**src/rtl/l2_request_arbiter_pkg.sv**
```systemverilog
// Shared types for the L2 request arbiter: request/response encodings and payload structs.
package l2_request_arbiter_pkg;

  localparam int ADDR_W  = 32;
  localparam int DATA_W  = 512;
  localparam int MASK_W  = 64;
  localparam int IDX_W   = 2;
  localparam int COUNT_W = 4;

  typedef logic [ADDR_W-1:0] scalar_t;
  typedef logic [DATA_W-1:0] cache_line_data_t;
  typedef logic [MASK_W-1:0] cache_line_mask_t;
  typedef logic [IDX_W-1:0]  l1_miss_entry_idx_t;
  typedef logic [IDX_W-1:0]  thread_idx_t;

  typedef enum logic [1:0] {
    L2_REQ_LOAD       = 2'd0,
    L2_REQ_STORE      = 2'd1,
    L2_REQ_LOAD_SYNC  = 2'd2,
    L2_REQ_STORE_SYNC = 2'd3
  } l2_req_type_t;

  typedef struct packed {
    l2_req_type_t     req_type;
    scalar_t          addr;
    cache_line_data_t data;
    cache_line_mask_t mask;
    logic [IDX_W-1:0] id;
  } l2_request_t;

  typedef struct packed {
    logic             valid;
    l2_req_type_t     resp_type;
    logic [IDX_W-1:0] id;
    logic             status;
  } l2_response_t;

  function automatic logic is_store_type(input l2_req_type_t t);
    return (t == L2_REQ_STORE) || (t == L2_REQ_STORE_SYNC);
  endfunction

endpackage

```
**src/rtl/l2_request_arbiter_arbiter.sv**
```systemverilog
// Generic round-robin arbiter: the entry after the last winner has priority; entry 0 after reset.
module arbiter
  import l2_request_arbiter_pkg::*;
#(
  parameter int NUM_ENTRIES = 2
) (
  input  logic                   clk,
  input  logic                   reset,
  input  logic [NUM_ENTRIES-1:0] request,
  input  logic                   update_lru,
  output logic [NUM_ENTRIES-1:0] grant_oh
);

  logic [NUM_ENTRIES-1:0] priority_oh;
  logic [NUM_ENTRIES-1:0] at_or_above;
  logic [NUM_ENTRIES-1:0] masked_request;
  logic [NUM_ENTRIES-1:0] candidates;

  // Search from the priority entry upward, wrapping to the lowest requester if none is above it.
  always_comb begin
    at_or_above    = ~(priority_oh - NUM_ENTRIES'(1));
    masked_request = request & at_or_above;
    candidates     = (masked_request != '0) ? masked_request : request;
    grant_oh       = candidates & (~candidates + NUM_ENTRIES'(1));
  end

  // NOTE: sequential state uses <= so every flop samples pre-edge values regardless of block order.
  always_ff @(posedge clk) begin
    if (reset) begin
      priority_oh <= NUM_ENTRIES'(1);
    end else if (update_lru) begin
      priority_oh <= {grant_oh[NUM_ENTRIES-2:0], grant_oh[NUM_ENTRIES-1]};
    end
  end

endmodule

```
**src/rtl/l2_request_arbiter.sv**
```systemverilog
// Shares the L2 request port between the load miss queue and store queue, with a credit limit,
// and routes L2 responses back to the requesting queue.
module l2_request_arbiter
  import l2_request_arbiter_pkg::*;
#(
  parameter int MAX_OUTSTANDING = 8
) (
  input  logic         clk,
  input  logic         reset,

  input  logic         load_ready,
  input  logic [31:0]  load_addr,
  input  logic [1:0]   load_idx,
  input  logic         load_synchronized,
  output logic         load_ack,

  input  logic         store_ready,
  input  logic [31:0]  store_addr,
  input  logic [511:0] store_data,
  input  logic [63:0]  store_mask,
  input  logic [1:0]   store_idx,
  input  logic         store_synchronized,
  output logic         store_ack,

  output logic         l2_request_valid,
  input  logic         l2_request_ready,
  output logic [1:0]   l2_request_type,
  output logic [31:0]  l2_request_addr,
  output logic [511:0] l2_request_data,
  output logic [63:0]  l2_request_mask,
  output logic [1:0]   l2_request_id,

  input  logic         l2_response_valid,
  input  logic [1:0]   l2_response_type,
  input  logic [1:0]   l2_response_id,
  input  logic         l2_response_status,

  output logic         load_response_valid,
  output logic [1:0]   load_response_idx,
  output logic         store_response_valid,
  output logic [1:0]   store_response_idx,
  output logic         store_response_status,

  output logic [3:0]   outstanding_count
);

  l2_request_t        request_q;
  logic               request_valid_q;
  logic [COUNT_W-1:0] count_q;

  l2_request_t        load_request;
  l2_request_t        store_request;
  l2_response_t       response;

  logic               request_free;
  logic               can_grant;
  logic               handshake;
  logic               response_retire;
  logic [1:0]         arb_request;
  logic [1:0]         grant_oh;

  assign request_free = !request_valid_q || l2_request_ready;
  // Credit check sees only the registered count; a response arriving this cycle frees a slot next cycle.
  assign can_grant    = !reset && request_free && (count_q < COUNT_W'(MAX_OUTSTANDING));
  assign arb_request  = {store_ready, load_ready} & {2{can_grant}};

  arbiter #(
    .NUM_ENTRIES (2)
  ) u_arbiter (
    .clk        (clk),
    .reset      (reset),
    .request    (arb_request),
    .update_lru (|grant_oh),
    .grant_oh   (grant_oh)
  );

  assign load_ack  = grant_oh[0];
  assign store_ack = grant_oh[1];

  // NOTE: every field gets a default before the overrides so no path leaves a latch behind.
  always_comb begin
    load_request          = '0;
    load_request.req_type = load_synchronized ? L2_REQ_LOAD_SYNC : L2_REQ_LOAD;
    load_request.addr     = load_addr;
    load_request.id       = load_idx;

    store_request          = '0;
    store_request.req_type = store_synchronized ? L2_REQ_STORE_SYNC : L2_REQ_STORE;
    store_request.addr     = store_addr;
    store_request.data     = store_data;
    store_request.mask     = store_mask;
    store_request.id       = store_idx;
  end

  assign response = '{
    valid:     l2_response_valid,
    resp_type: l2_req_type_t'(l2_response_type),
    id:        l2_response_id,
    status:    l2_response_status
  };

  // NOTE: the wide payload is reset as well because its reset value is visible on the output ports.
  always_ff @(posedge clk) begin
    if (reset) begin
      request_valid_q <= 1'b0;
      request_q       <= '0;
    end else if (load_ack) begin
      request_valid_q <= 1'b1;
      request_q       <= load_request;
    end else if (store_ack) begin
      request_valid_q <= 1'b1;
      request_q       <= store_request;
    end else if (l2_request_ready) begin
      request_valid_q <= 1'b0;
    end
  end

  assign handshake       = request_valid_q && l2_request_ready;
  assign response_retire = response.valid && (count_q != '0);

  always_ff @(posedge clk) begin
    if (reset) begin
      count_q <= '0;
    end else begin
      unique case ({handshake, response_retire})
        2'b10:   count_q <= count_q + COUNT_W'(1);
        2'b01:   count_q <= count_q - COUNT_W'(1);
        default: count_q <= count_q;
      endcase
    end
  end

  always_ff @(posedge clk) begin
    if (reset) begin
      load_response_valid   <= 1'b0;
      load_response_idx     <= '0;
      store_response_valid  <= 1'b0;
      store_response_idx    <= '0;
      store_response_status <= 1'b0;
    end else begin
      load_response_valid  <= response.valid && !is_store_type(response.resp_type);
      store_response_valid <= response.valid && is_store_type(response.resp_type);
      if (response.valid) begin
        if (is_store_type(response.resp_type)) begin
          store_response_idx    <= response.id;
          store_response_status <= response.status;
        end else begin
          load_response_idx <= response.id;
        end
      end
    end
  end

  // A response with nothing in flight means the environment lost track of its requests.
  response_without_credit: assert property (
    @(posedge clk) disable iff (reset) !(l2_response_valid && count_q == '0)
  );

  assign l2_request_valid  = request_valid_q;
  assign l2_request_type   = request_q.req_type;
  assign l2_request_addr   = request_q.addr;
  assign l2_request_data   = request_q.data;
  assign l2_request_mask   = request_q.mask;
  assign l2_request_id     = request_q.id;
  assign outstanding_count = count_q;

endmodule

```
**config.mk**
```make
export PLATFORM = asap7
export DESIGN_NAME = l2_request_arbiter
export DESIGN_NICKNAME = d
export VERILOG_FILES = /design/src/rtl/l2_request_arbiter_pkg.sv /design/src/rtl/l2_request_arbiter_arbiter.sv /design/src/rtl/l2_request_arbiter.sv
export SDC_FILE = /design/constraint.sdc
export NUM_CORES = 1
export LEC_CHECK = 0
export BUFFER_PORTS_ARGS = -buffer_cell BUFx2_ASAP7_75t_R
export CAP_MARGIN = 5
export CORE_AREA = 1.2 1.2 42.5 42.7
export CORNER = WC
export DETAILED_ROUTE_END_ITERATION = 6
export DIE_AREA = 0 0 43.7 43.9
export PLACE_DENSITY = 0.47
export SLEW_MARGIN = 0
export SYNTH_ARGS = -nofsm -noshare
export SYNTH_HDL_FRONTEND = slang
export SYNTH_HIERARCHICAL = 1
export SYNTH_MINIMUM_KEEP_SIZE = 0
export SYNTH_SLANG_ARGS = --single-unit
```
**constraint.sdc**
```tcl
# times in ps, capacitances in fF
create_clock -name clk -period 650 [get_ports clk]
set_input_delay 130 -clock clk [delete_from_list [all_inputs] [get_ports clk]]
set_output_delay 130 -clock clk [all_outputs]
set_load 10 [all_outputs]
```
Word level (Yosys, flattened, before mapping) --
Index checks and enable logic that the tools add are counted.
Word-level totals: register bits after elaboration 626, bits of input ports 657, output and inout port bits 626, logic and storage cells 57
Cells by class: $add $sub $neg 4, $lt $le $gt $ge 1, equality and inequality tests 4, muxes and demuxes 9, bitwise gates (word level) 6, reductions and logical operators 20
Operators by type and width (count):
- $mux W612 | 2
- $pmux W4 S2 | 1
- $and A2 B2 Y2 | 3
- $logic_and A1 B1 Y1 | 6
- $mux W2 | 3
- $reduce_bool A2 Y1 | 3
- $add A4 B1 Y4 const B | 1
- $eq A2 B1 Y1 const B | 2
- $eq A2 B2 Y1 const B | 2
- $lt A4 B4 Y1 const B | 1
- $not A2 Y2 | 2
- $reduce_and A2 Y1 | 2
- $reduce_bool A4 Y1 | 1
- $reduce_or A2 Y1 | 2
- $sub A4 B1 Y4 const B | 1
- $logic_not A1 Y1 | 3
- $mux W1 | 3
- $reduce_bool A3 Y1 | 1
- $add A2 B1 Y2 const B | 1
- $logic_or A1 B1 Y1 | 2
- $sub A2 B1 Y2 const B | 1
- $not A1 Y1 | 1

Longest topological paths before layout --
Gate-level depths: netlist of run 1.
depth after elaboration 13, gate-level depth with buffers 13, gate-level depth less buffers 10

Cells and area by module --
Netlist of run 1, hierarchy kept.
By module, submodules not included:
- l2_request_arbiter | instances 1, cells each 4001, area an instance 457.448 µm²
- arbiter | instances 1, cells each 16, area an instance 1.822 µm²

Least setup slack after synthesis of run 1 --
OpenSTA, ideal clock, no wires.
kind input to register, start input reset, end register u_arbiter.priority_oh[1], library setup time 29.9 ps, data arrival time 628.7 ps, path slack -8.6 ps, stages 13, cell sequence BUFx4f > INVx1 > OA211x2 > AND2x2 > INVx2 > OR3x1 > AND2x2 > BUFx2 > OR2x2 > BUFx2 > INVx3 > OR2x2 > AND4x2
On the way: cells in the longest elaborated chain, start to end 11
Ends and longest elaborated chain:
- from (decl) | RTL line l2_request_arbiter.sv:9 | input logic reset,
- $logic_not A1 Y1 (*) | RTL line l2_request_arbiter.sv:64 | assign can_grant = !reset && request_free && (count_q < COUNT_W'(MAX_OUTSTANDING));
- $logic_and A1 B1 Y1 (*) (2 in a row) | RTL line l2_request_arbiter.sv:64
- $and A2 B2 Y2 (*) | RTL line l2_request_arbiter.sv:65 | assign arb_request = {store_ready, load_ready} & {2{can_grant}};
- via arb_request[1] | RTL line l2_request_arbiter.sv:59 | logic [1:0] arb_request;
- $and A2 B2 Y2 (*) | RTL line l2_request_arbiter_arbiter.sv:22 | masked_request = request & at_or_above;
- $reduce_bool A2 Y1 (*) | RTL line l2_request_arbiter_arbiter.sv:23 | candidates = (masked_request != '0) ? masked_request : request;
- $mux W2 (*) | RTL line l2_request_arbiter_arbiter.sv:23
- $not A2 Y2 | RTL line l2_request_arbiter_arbiter.sv:24 | grant_oh = candidates & (~candidates + NUM_ENTRIES'(1));
- $add A2 B1 Y2 | RTL line l2_request_arbiter_arbiter.sv:24
- $and A2 B2 Y2 (*) | RTL line l2_request_arbiter_arbiter.sv:24
- via load_ack | RTL line l2_request_arbiter.sv:15 | output logic load_ack,
- $reduce_or A2 Y1 | RTL line l2_request_arbiter.sv:73 | .update_lru (|grant_oh),
- to (signal assigned) | RTL line l2_request_arbiter_arbiter.sv:32 | priority_oh <= {grant_oh[NUM_ENTRIES-2:0], grant_oh[NUM_ENTRIES-1]};
- to (decl) | RTL line l2_request_arbiter_arbiter.sv:14 | logic [NUM_ENTRIES-1:0] priority_oh;
The timed path passes the listed nets; every way through them passes the cells marked *. A chain may end at the register's enable or synchronous reset.

Worst setup path after layout of run 1 --
start register count_q[3], in the netlist outstanding_count[3], end output load_ack
On the way: cells in the longest elaborated chain, start to end 9
Ends and longest elaborated chain:
- from (decl) | RTL line l2_request_arbiter.sv:49 | logic [COUNT_W-1:0] count_q;
- from (signal assigned) | RTL line l2_request_arbiter.sv:126 | 2'b10: count_q <= count_q + COUNT_W'(1);
- from (signal assigned) | RTL line l2_request_arbiter.sv:127 | 2'b01: count_q <= count_q - COUNT_W'(1);
- from (signal assigned) | RTL line l2_request_arbiter.sv:128 | default: count_q <= count_q;
- $lt A4 B4 Y1 (*) | RTL line l2_request_arbiter.sv:64
- $logic_and A1 B1 Y1 (*) | RTL line l2_request_arbiter.sv:64
- $and A2 B2 Y2 (*) | RTL line l2_request_arbiter.sv:65
- via arb_request[1] | RTL line l2_request_arbiter.sv:59
- $and A2 B2 Y2 (*) | RTL line l2_request_arbiter_arbiter.sv:22
- $reduce_bool A2 Y1 (*) | RTL line l2_request_arbiter_arbiter.sv:23
- $mux W2 (*) | RTL line l2_request_arbiter_arbiter.sv:23
- $not A2 Y2 | RTL line l2_request_arbiter_arbiter.sv:24
- $add A2 B1 Y2 | RTL line l2_request_arbiter_arbiter.sv:24
- $and A2 B2 Y2 (*) | RTL line l2_request_arbiter_arbiter.sv:24
- to (decl) | RTL line l2_request_arbiter.sv:15
Marked as above.

==> results of run 1 <==
## worst max-delay path, delay by kind of cell (launching register included)
family / cells / cell delay [ps]
buffers and inverters: 2 / 65
and+or+nand+nor: 3 / 112
AOI/OAI and AO/OA: 1 / 71
DFF: 1 / 93
## flip-flops by register name (all words and copies together) (netlist names)
name,flops
load_response_idx,2
l2_request_id,2
u_arbiter/priority_oh,2
outstanding_count,4
store_response_valid,1
store_response_status,1
l2_request_valid,1
store_response_idx,2
l2_request_addr,32
l2_request_mask,64
l2_request_type,2
load_response_valid,1
l2_request_data,512
## through the flow
step	hold slack (ps)	area, um^2	worst slack [ps]	cells	utilization (%)
5_1_grt	16.84	506.4	0.1066	5025	29.71
3_3_place_gp	101.7	489.0	21.49	4954	28.69
3_5_place_dp	102.5	489.0	18.12	4954	28.69
2_1_floorplan	104.4	459.4	9.971	4017	-
6_report	33.62	506.4	32.23	5025	29.71
4_1_cts	14.15	506.4	5.575	5025	29.71
## final cells by class
type | instances | share of cell area [%]
well taps | 383 | 2.205
multi-input cells | 1350 | 27.08
clock buffers | 63 | 3.248
flip-flops and latches | 626 | 36.05
inverters | 1211 | 10.48
clock inverters | 7 | 0.1641
repair buffers | 1385 | 20.77
## layer usage
| layer | up-vias | part of all wire, % |
|---|---|---|
| M1 | 12550 | - |
| M2 | 16050 | 35 |
| M3 | 2098 | 39 |
| M4 | 807 | 16 |
| M5 | 2 | 9.8 |
| M6 | 0 | 0 |
| M7 | - | 0 |
## report_power, final
part | total (W) | internal (W) | switching [W]
Combinational | 0.000606 | 0.000198 | 0.000403
Sequential | 0.00101 | 0.000985 | 0.0000199
Clock | 0.000756 | 0.000418 | 0.000338
Total | 0.00237 | 0.00160 | 0.000761
## path summary, 6_finish.rpt
| kind | endpoint | slack [ps] | depth (start not counted) |
|---|---|---|---|
| setup / recovery | load_ack | 32 | 6 |
| hold / removal | load_response_valid | 34 | 2 |
| setup reg to reg | l2_request_data[81] | 82 | 9 |
| hold reg to reg | l2_request_type[0] | 103 | 2 |
## layout by cell type (no fill, tap or decap), drive strengths merged
| master | instances |
|---|---|
| AOI21 | 2 |
| OAI21 | 3 |
| NAND2 | 583 |
| FA | 1 |
| OR2 | 2 |
| INV | 1217 |
| OA21 | 3 |
| AO221 | 2 |
| BUF | 1448 |
| AND5 | 2 |
| CKINVDC | 1 |
| AND2 | 41 |
| AO21 | 2 |
| AOI211 | 1 |
| DFFHQN | 626 |
| AND4 | 2 |
| OR4 | 2 |
| NOR2 | 40 |
| AND3 | 3 |
| OR3 | 40 |
| OA22 | 1 |
| OA31 | 1 |
| OA211 | 619 |
## cells by family after synthesis
kind of cell	count (synthesis)	synth area share, %
and+or+nand+nor	715	13.66
DFF	626	39.75
AOI/OAI and AO/OA	634	16.13
adders and majority gates	1	0.04444
buffers and inverters	2041	30.42
## repair_timing
action / in CTS / in global routing
endpoints found under the setup margin: 1 / 1
gates cloned: 0 / 0
gates resized for setup: 1 / 1
pin swaps: 0 / 0
setup buffers: 1 / 0
==> metrics.md, run 1 <==
| Metric | Value |
|---|---|
| Status | `completed` |
| Worst skew pair latency | `142 ps` |
| Category of the critical setup timing path | `flip-flop to primary output` |
| Vertical die dimension | `43.90 um` |
| Leading post-synthesis cells by instance count | `INVx1, DFFHQNx1, OA211x2, NAND2x1, BUFx4f` |
| Leading area contributor after synthesis | `DFFHQNx1` |
| Area added between synthesis and finish | `10.27%` |
| Share of Yosys cell area claimed by the top area cell type | `39.75%` |
| Vias | `31.50k` |
| RSZ-0062 raised after global routing | `no` |
| Setup violators final | `0` |
| Wire length per cell after detailed routing | `2.805 um` |
| Mean cell area of the mapped netlist | `0.1143 um^2` |
| Data required time of the critical path | `520 ps` |
| Final antenna-violating net count | `0` |
| Number of top-level pins | `1283` |
| Via count of the first global-routing pass | `28.84k` |
| Predominant post-synthesis flop cell | `DFFHQNx1` |
| Actual transition at the worst max-transition pin | `241.3 ps` |
| Largest driver fanout on the critical path | `12` |
| Detailed-router iteration count before antenna repair | `6` |
| Number of buffers inserted by port buffering | `1281` |
| Final estimated routing congestion in global placement | `0.5805` |
| M4 Routed Length | `2310 um` |
| Residual overflow from global routing | `0` |
| Total power density per cell area | `4678 nW/um^2` |
| Overall power | `0.002369 W` |
| Critical path startpoint | `outstanding_count[3]` |
| Kind of end point of the critical path | `primary output` |
| Die boundary width | `43.70 um` |
| Antenna diodes | `0` |
| CTS tree | `done` |
| Fin crit share | `95.04%` |
| Sequential element share of the synthesized area | `39.75%` |
| Die area | `1918 um^2` |
| FILL cells | `8506` |
| Max IR drop VDD | `1.737 mV` |
| Minimum clock period after layout | `617.8 ps` |
| Library cell used as clock root buffer | `BUFx8` |
| M4 usage in global routing | `6.693%` |
| Buffer depth of the longest clock path | `3` |
| Max-Slew Margin vs Limit | `24.59%` |
| HPWL Detailed | `11600 um` |
| CTS sink cnt | `626` |
| Most common cell in the synthesized netlist | `INVx1` |
| Global routing M3 resource utilization | `14.12%` |
| Number of nets in the layout | `5272` |
| Drt initial violations | `743` |
| Share of cells above drive strength 1 | `45.91%` |
| M3 WL | `5463 um` |
| Placement row count | `153` |
| Number of different library cells in the post-synthesis netlist | `31` |
| List of cells traversed by the critical path | `OA211x2 -> AND2x2 -> INVx2 -> OR3x1 -> AND2x4 -> BUFx4f` |
| Average via count per standard cell | `6.269` |
| Critical Path AT | `488 ps` |
| Final setup TNS | `0 ps` |
| Maximum number of pins on one net before global-route repair | `56` |
| Synth Cell Area | `459.3 um^2` |
| Top cells by area in the synthesized netlist | `DFFHQNx1, OA211x2, BUFx4f, INVx1, NAND2x1` |
| GRT M2 Usage | `16.63%` |
| Number of pins exceeding their max-slew limit in the final report | `0` |
| Hold path startpoint | `l2_response_valid` |
| Floorplan Core Area | `1704 um^2` |
| Startpoint type of the worst setup path | `flip-flop` |
| # hold bufs at CTS | `0` |
| Final setup skew | `14.67 ps` |
| Synthesis warning total | `33` |
| Class of the worst hold path | `input pin to flip-flop` |
| Total GRT Usage | `8.426%` |
| Startpoint of the lowest-slack register-to-register path | `outstanding_count[3]` |
| Clock-pin slew of the registers on the worst-case setup and hold paths | `25 ps` |
| Starting utilization of the core area | `26.95%` |
| Sequential cell area in the final layout | `182.5 um^2` |
| DRC errors left | `0` |
| Proportion of register bits with asynchronous set or reset after synthesis | `0%` |
| Footprint of the multi-input gates | `137.2 um^2` |
| H-tree level count | `2` |
| Most congested layer reported by global routing | `M2` |
| Number of buffers created by CTS | `40` |
| Post-synthesis sequential element count | `626` |
| Syn nets | `4675` |
| Slowest Stage Delay on Critical Path | `93 ps` |
| Global-route wire length before repair | `19390 um` |
| Reported leakage power | `6587 nW` |
| Crit-path slowest cell | `DFFHQNx1` |
| Hold violation count in the final report | `0` |
| Count of mapped cells out of synthesis | `4017` |
| Fmax | `1619 MHz` |
| Routed length on M2 | `4946 um` |
| Max-cap violation count | `0` |
| Final WL | `14100 um` |
No activity file was read; power rests on OpenSTA's default activity.
==> run 2: changes to the inputs <==
PLACE_DENSITY = not set   (was 0.47)
==> metrics.md, run 2 (synthesized netlist as in run 1, its figures left out) <==
| Metric | Value |
|---|---|
| Status | `completed` |
| Buffer depth of the longest clock path | `3 (unchanged)` |
| Clock-pin slew of the registers on the worst-case setup and hold paths | `23 ps (about the same)` |
| Via count of the first global-routing pass | `29.31k (+1.6%)` |
| Starting utilization of the core area | `26.95% (unchanged)` |
| Number of top-level pins | `1283 (unchanged)` |
| List of cells traversed by the critical path | `OA211x2 -> AND2x2 -> OAI21x1 -> AND2x6 -> BUFx6f -> BUFx6f` |
| Detailed-router iteration count before antenna repair | `4 (-2)` |
| Vias | `32.04k (+1.7%)` |
| HPWL Detailed | `11850 um (+2.2%)` |
| Die area | `1918 um^2 (unchanged)` |
| Total power density per cell area | `4650 nW/um^2 (-0.59%)` |
| Die boundary width | `43.70 um (unchanged)` |
| Global-route wire length before repair | `19460 um (+0.34%)` |
| RSZ-0062 raised after global routing | `no` |
| Setup violators final | `0 (unchanged)` |
| Final WL | `14150 um (+0.38%)` |
| Startpoint type of the worst setup path | `flip-flop` |
| Final setup skew | `15.55 ps (+0.8803 ps)` |
| Sum of buffers and inverters on the critical path | `2 (unchanged)` |
| Largest driver fanout on the critical path | `14 (+2)` |
| Vertical die dimension | `43.90 um (unchanged)` |
| Max IR drop VDD | `1.800 mV (+3.6%)` |
| Number of buffers inserted by port buffering | `1281 (unchanged)` |
| Total GRT Usage | `8.452% (+0.026 points)` |
| Startpoint of the lowest-slack register-to-register path | `outstanding_count[3]` |
| Slowest Stage Delay on Critical Path | `83 ps (-10 ps)` |
| Max-cap violation count | `0 (unchanged)` |
| Routed length on M2 | `4820 um (-2.5%)` |
| Maximum number of pins on one net before global-route repair | `96 (+71%)` |
| Logic depth of the worst path, buffers included | `6 (unchanged)` |
| Number of buffers created by CTS | `39 (-2.5%)` |
| Minimum clock period after layout | `623.1 ps (+5.301 ps)` |
| CTS sink cnt | `626 (unchanged)` |
| Drt initial violations | `779 (+4.8%)` |
| H-tree level count | `2 (unchanged)` |
| Worst setup margin | `26.93 ps (-5.301 ps)` |
| Placement row count | `153 (unchanged)` |
| # hold bufs at CTS | `0 (unchanged)` |
| Reg2reg setup slack | `94 ps (+11 ps)` |
| Worst skew pair latency | `140 ps (about the same)` |
| Hold path startpoint | `l2_response_type[0]` |
| Floorplan Core Area | `1704 um^2 (unchanged)` |
| Worst setup path end | `store_ack` |
| Most numerous cell on the critical path | `BUFx6f` |
| Data required time of the critical path | `520 ps (about the same)` |
| Area added between synthesis and finish | `10.06%` |
| Worst Reg2Reg Path Length in Cells | `9 (unchanged)` |
| Class of the worst hold path | `input pin to flip-flop` |
| Hold violation count in the final report | `0 (unchanged)` |
| DRC errors left | `0 (unchanged)` |
| Commonest non-fill, non-tap cell in the layout | `BUFx2` |
| Critical path startpoint | `outstanding_count[3]` |
| Max-Slew Margin vs Limit | `26.10% (+1.5 points)` |
| Fmax | `1605 MHz (-0.85%)` |
| Placement Setup Slack | `40.66 ps (+22.54 ps)` |
| Commonest non-fill, non-tap cells in the layout | `BUFx2, INVx1, DFFHQNx1` |
| Kind of end point of the critical path | `primary output` |
| Library cell used as clock root buffer | `BUFx8` |
| Post-detailed-placement cell area | `488.0 um^2 (-0.21%)` |
| Average via count per standard cell | `6.380 (+1.8%)` |
| Number of pins exceeding their max-slew limit in the final report | `0 (unchanged)` |
| Wire length per cell after detailed routing | `2.818 um (+0.44%)` |
| CTS tree | `done` |
| Residual overflow from global routing | `0 (unchanged)` |
| Actual transition at the worst max-transition pin | `236.5 ps (-4.825 ps)` |
| Final antenna-violating net count | `0 (unchanged)` |
| Critical Path AT | `493 ps (+5 ps)` |
| Capture point of the worst reg-to-reg path | `l2_request_data[468]` |
| Number of flip-flops under the largest register name | `512 (unchanged)` |
| Category of the critical setup timing path | `flip-flop to primary output` |
| Reported leakage power | `6541 nW (-0.70%)` |
| M3 WL | `5630 um (+3.1%)` |
| Crit-path slowest cell | `DFFHQNx1` |
| Final setup TNS | `0 ps (unchanged)` |
| Share of cells above drive strength 1 | `45.87% (about the same)` |
| Number of nets in the layout | `5270 (-0.038%)` |
| Antenna diodes | `0 (unchanged)` |
| Layout Cell Area excl Fill | `505.5 um^2 (-0.18%)` |
| Fin crit share | `95.86% (+0.82 points)` |
| Delay-heaviest family, CP | `simple AND/OR/NAND/NOR gates` |
| Final estimated routing congestion in global placement | `0.6065 (+4.5%)` |
| M4 Routed Length | `2371 um (+2.6%)` |
-- run 2: timing repair --
| action | 4_1_cts | 5_1_grt |
|---|---|---|
| hold endpoints to repair | 0 | 0 |
| setup buffers | 2 | 0 |
| setup endpoints to repair | 2 | 1 |
| resized for setup | 3 | 1 |
-- run 2: tightest hold or removal path: stages --
cell	delay, ps
BUFx2	22
INVx1	18
AND3x1	27
-- run 2: worst min path at each step --
stage	endpoint	cells after the start
global route	l2_request_type[1]	2
global placement	l2_request_type[0]	2
finish	load_response_valid	3
floorplan	outstanding_count[0]	2
detailed placement	l2_request_type[0]	2
CTS	load_response_valid	3
-- run 2: final cells by class --
cell class / instances / area (um^2)
multi-input cells: 1350 / 137.2
inverters: 1211 / 53.09
well taps: 383 / 11.17
repair buffers: 1384 / 104.3
flip-flops and latches: 626 / 182.5
clock buffers: 59 / 15.75
fillers: 8060 / 1199
clock inverters: 9 / 1.502
-- run 2: stage by stage --
stage / instances / power [W] / hold slack, ps / utilization (%)
2_1_floorplan: 4017 / 0.001578 / 104.4 / -
3_3_place_gp: 4952 / 0.001641 / 101.6 / 28.63
3_5_place_dp: 4952 / 0.001643 / 102.8 / 28.63
4_1_cts: 5022 / 0.002366 / 16.76 / 29.66
5_1_grt: 5022 / 0.002416 / 17.48 / 29.66
6_report: 5022 / 0.002351 / 35.04 / 29.66
-- run 2: power breakdown --
part	switching, W	internal, W	total, W
sequential	0.0000200	0.000985	0.00101
clock	0.000336	0.000403	0.000739
combinational	0.000403	0.000197	0.000604
total	0.000759	0.00158	0.00235
-- run 2: layer usage --
| metal | share of wire [%] | global-route usage, % | vias to the layer above |
|---|---|---|---|
| M7 | 0 | 0 | - |
| M6 | 0.014 | 0 | 0 |
| M5 | 9.4 | 4.601 | 16 |
| M4 | 17 | 6.532 | 839 |
| M3 | 40 | 14.57 | 2367 |
| M2 | 34 | 16.52 | 16280 |
| M1 | - | - | 12540 |
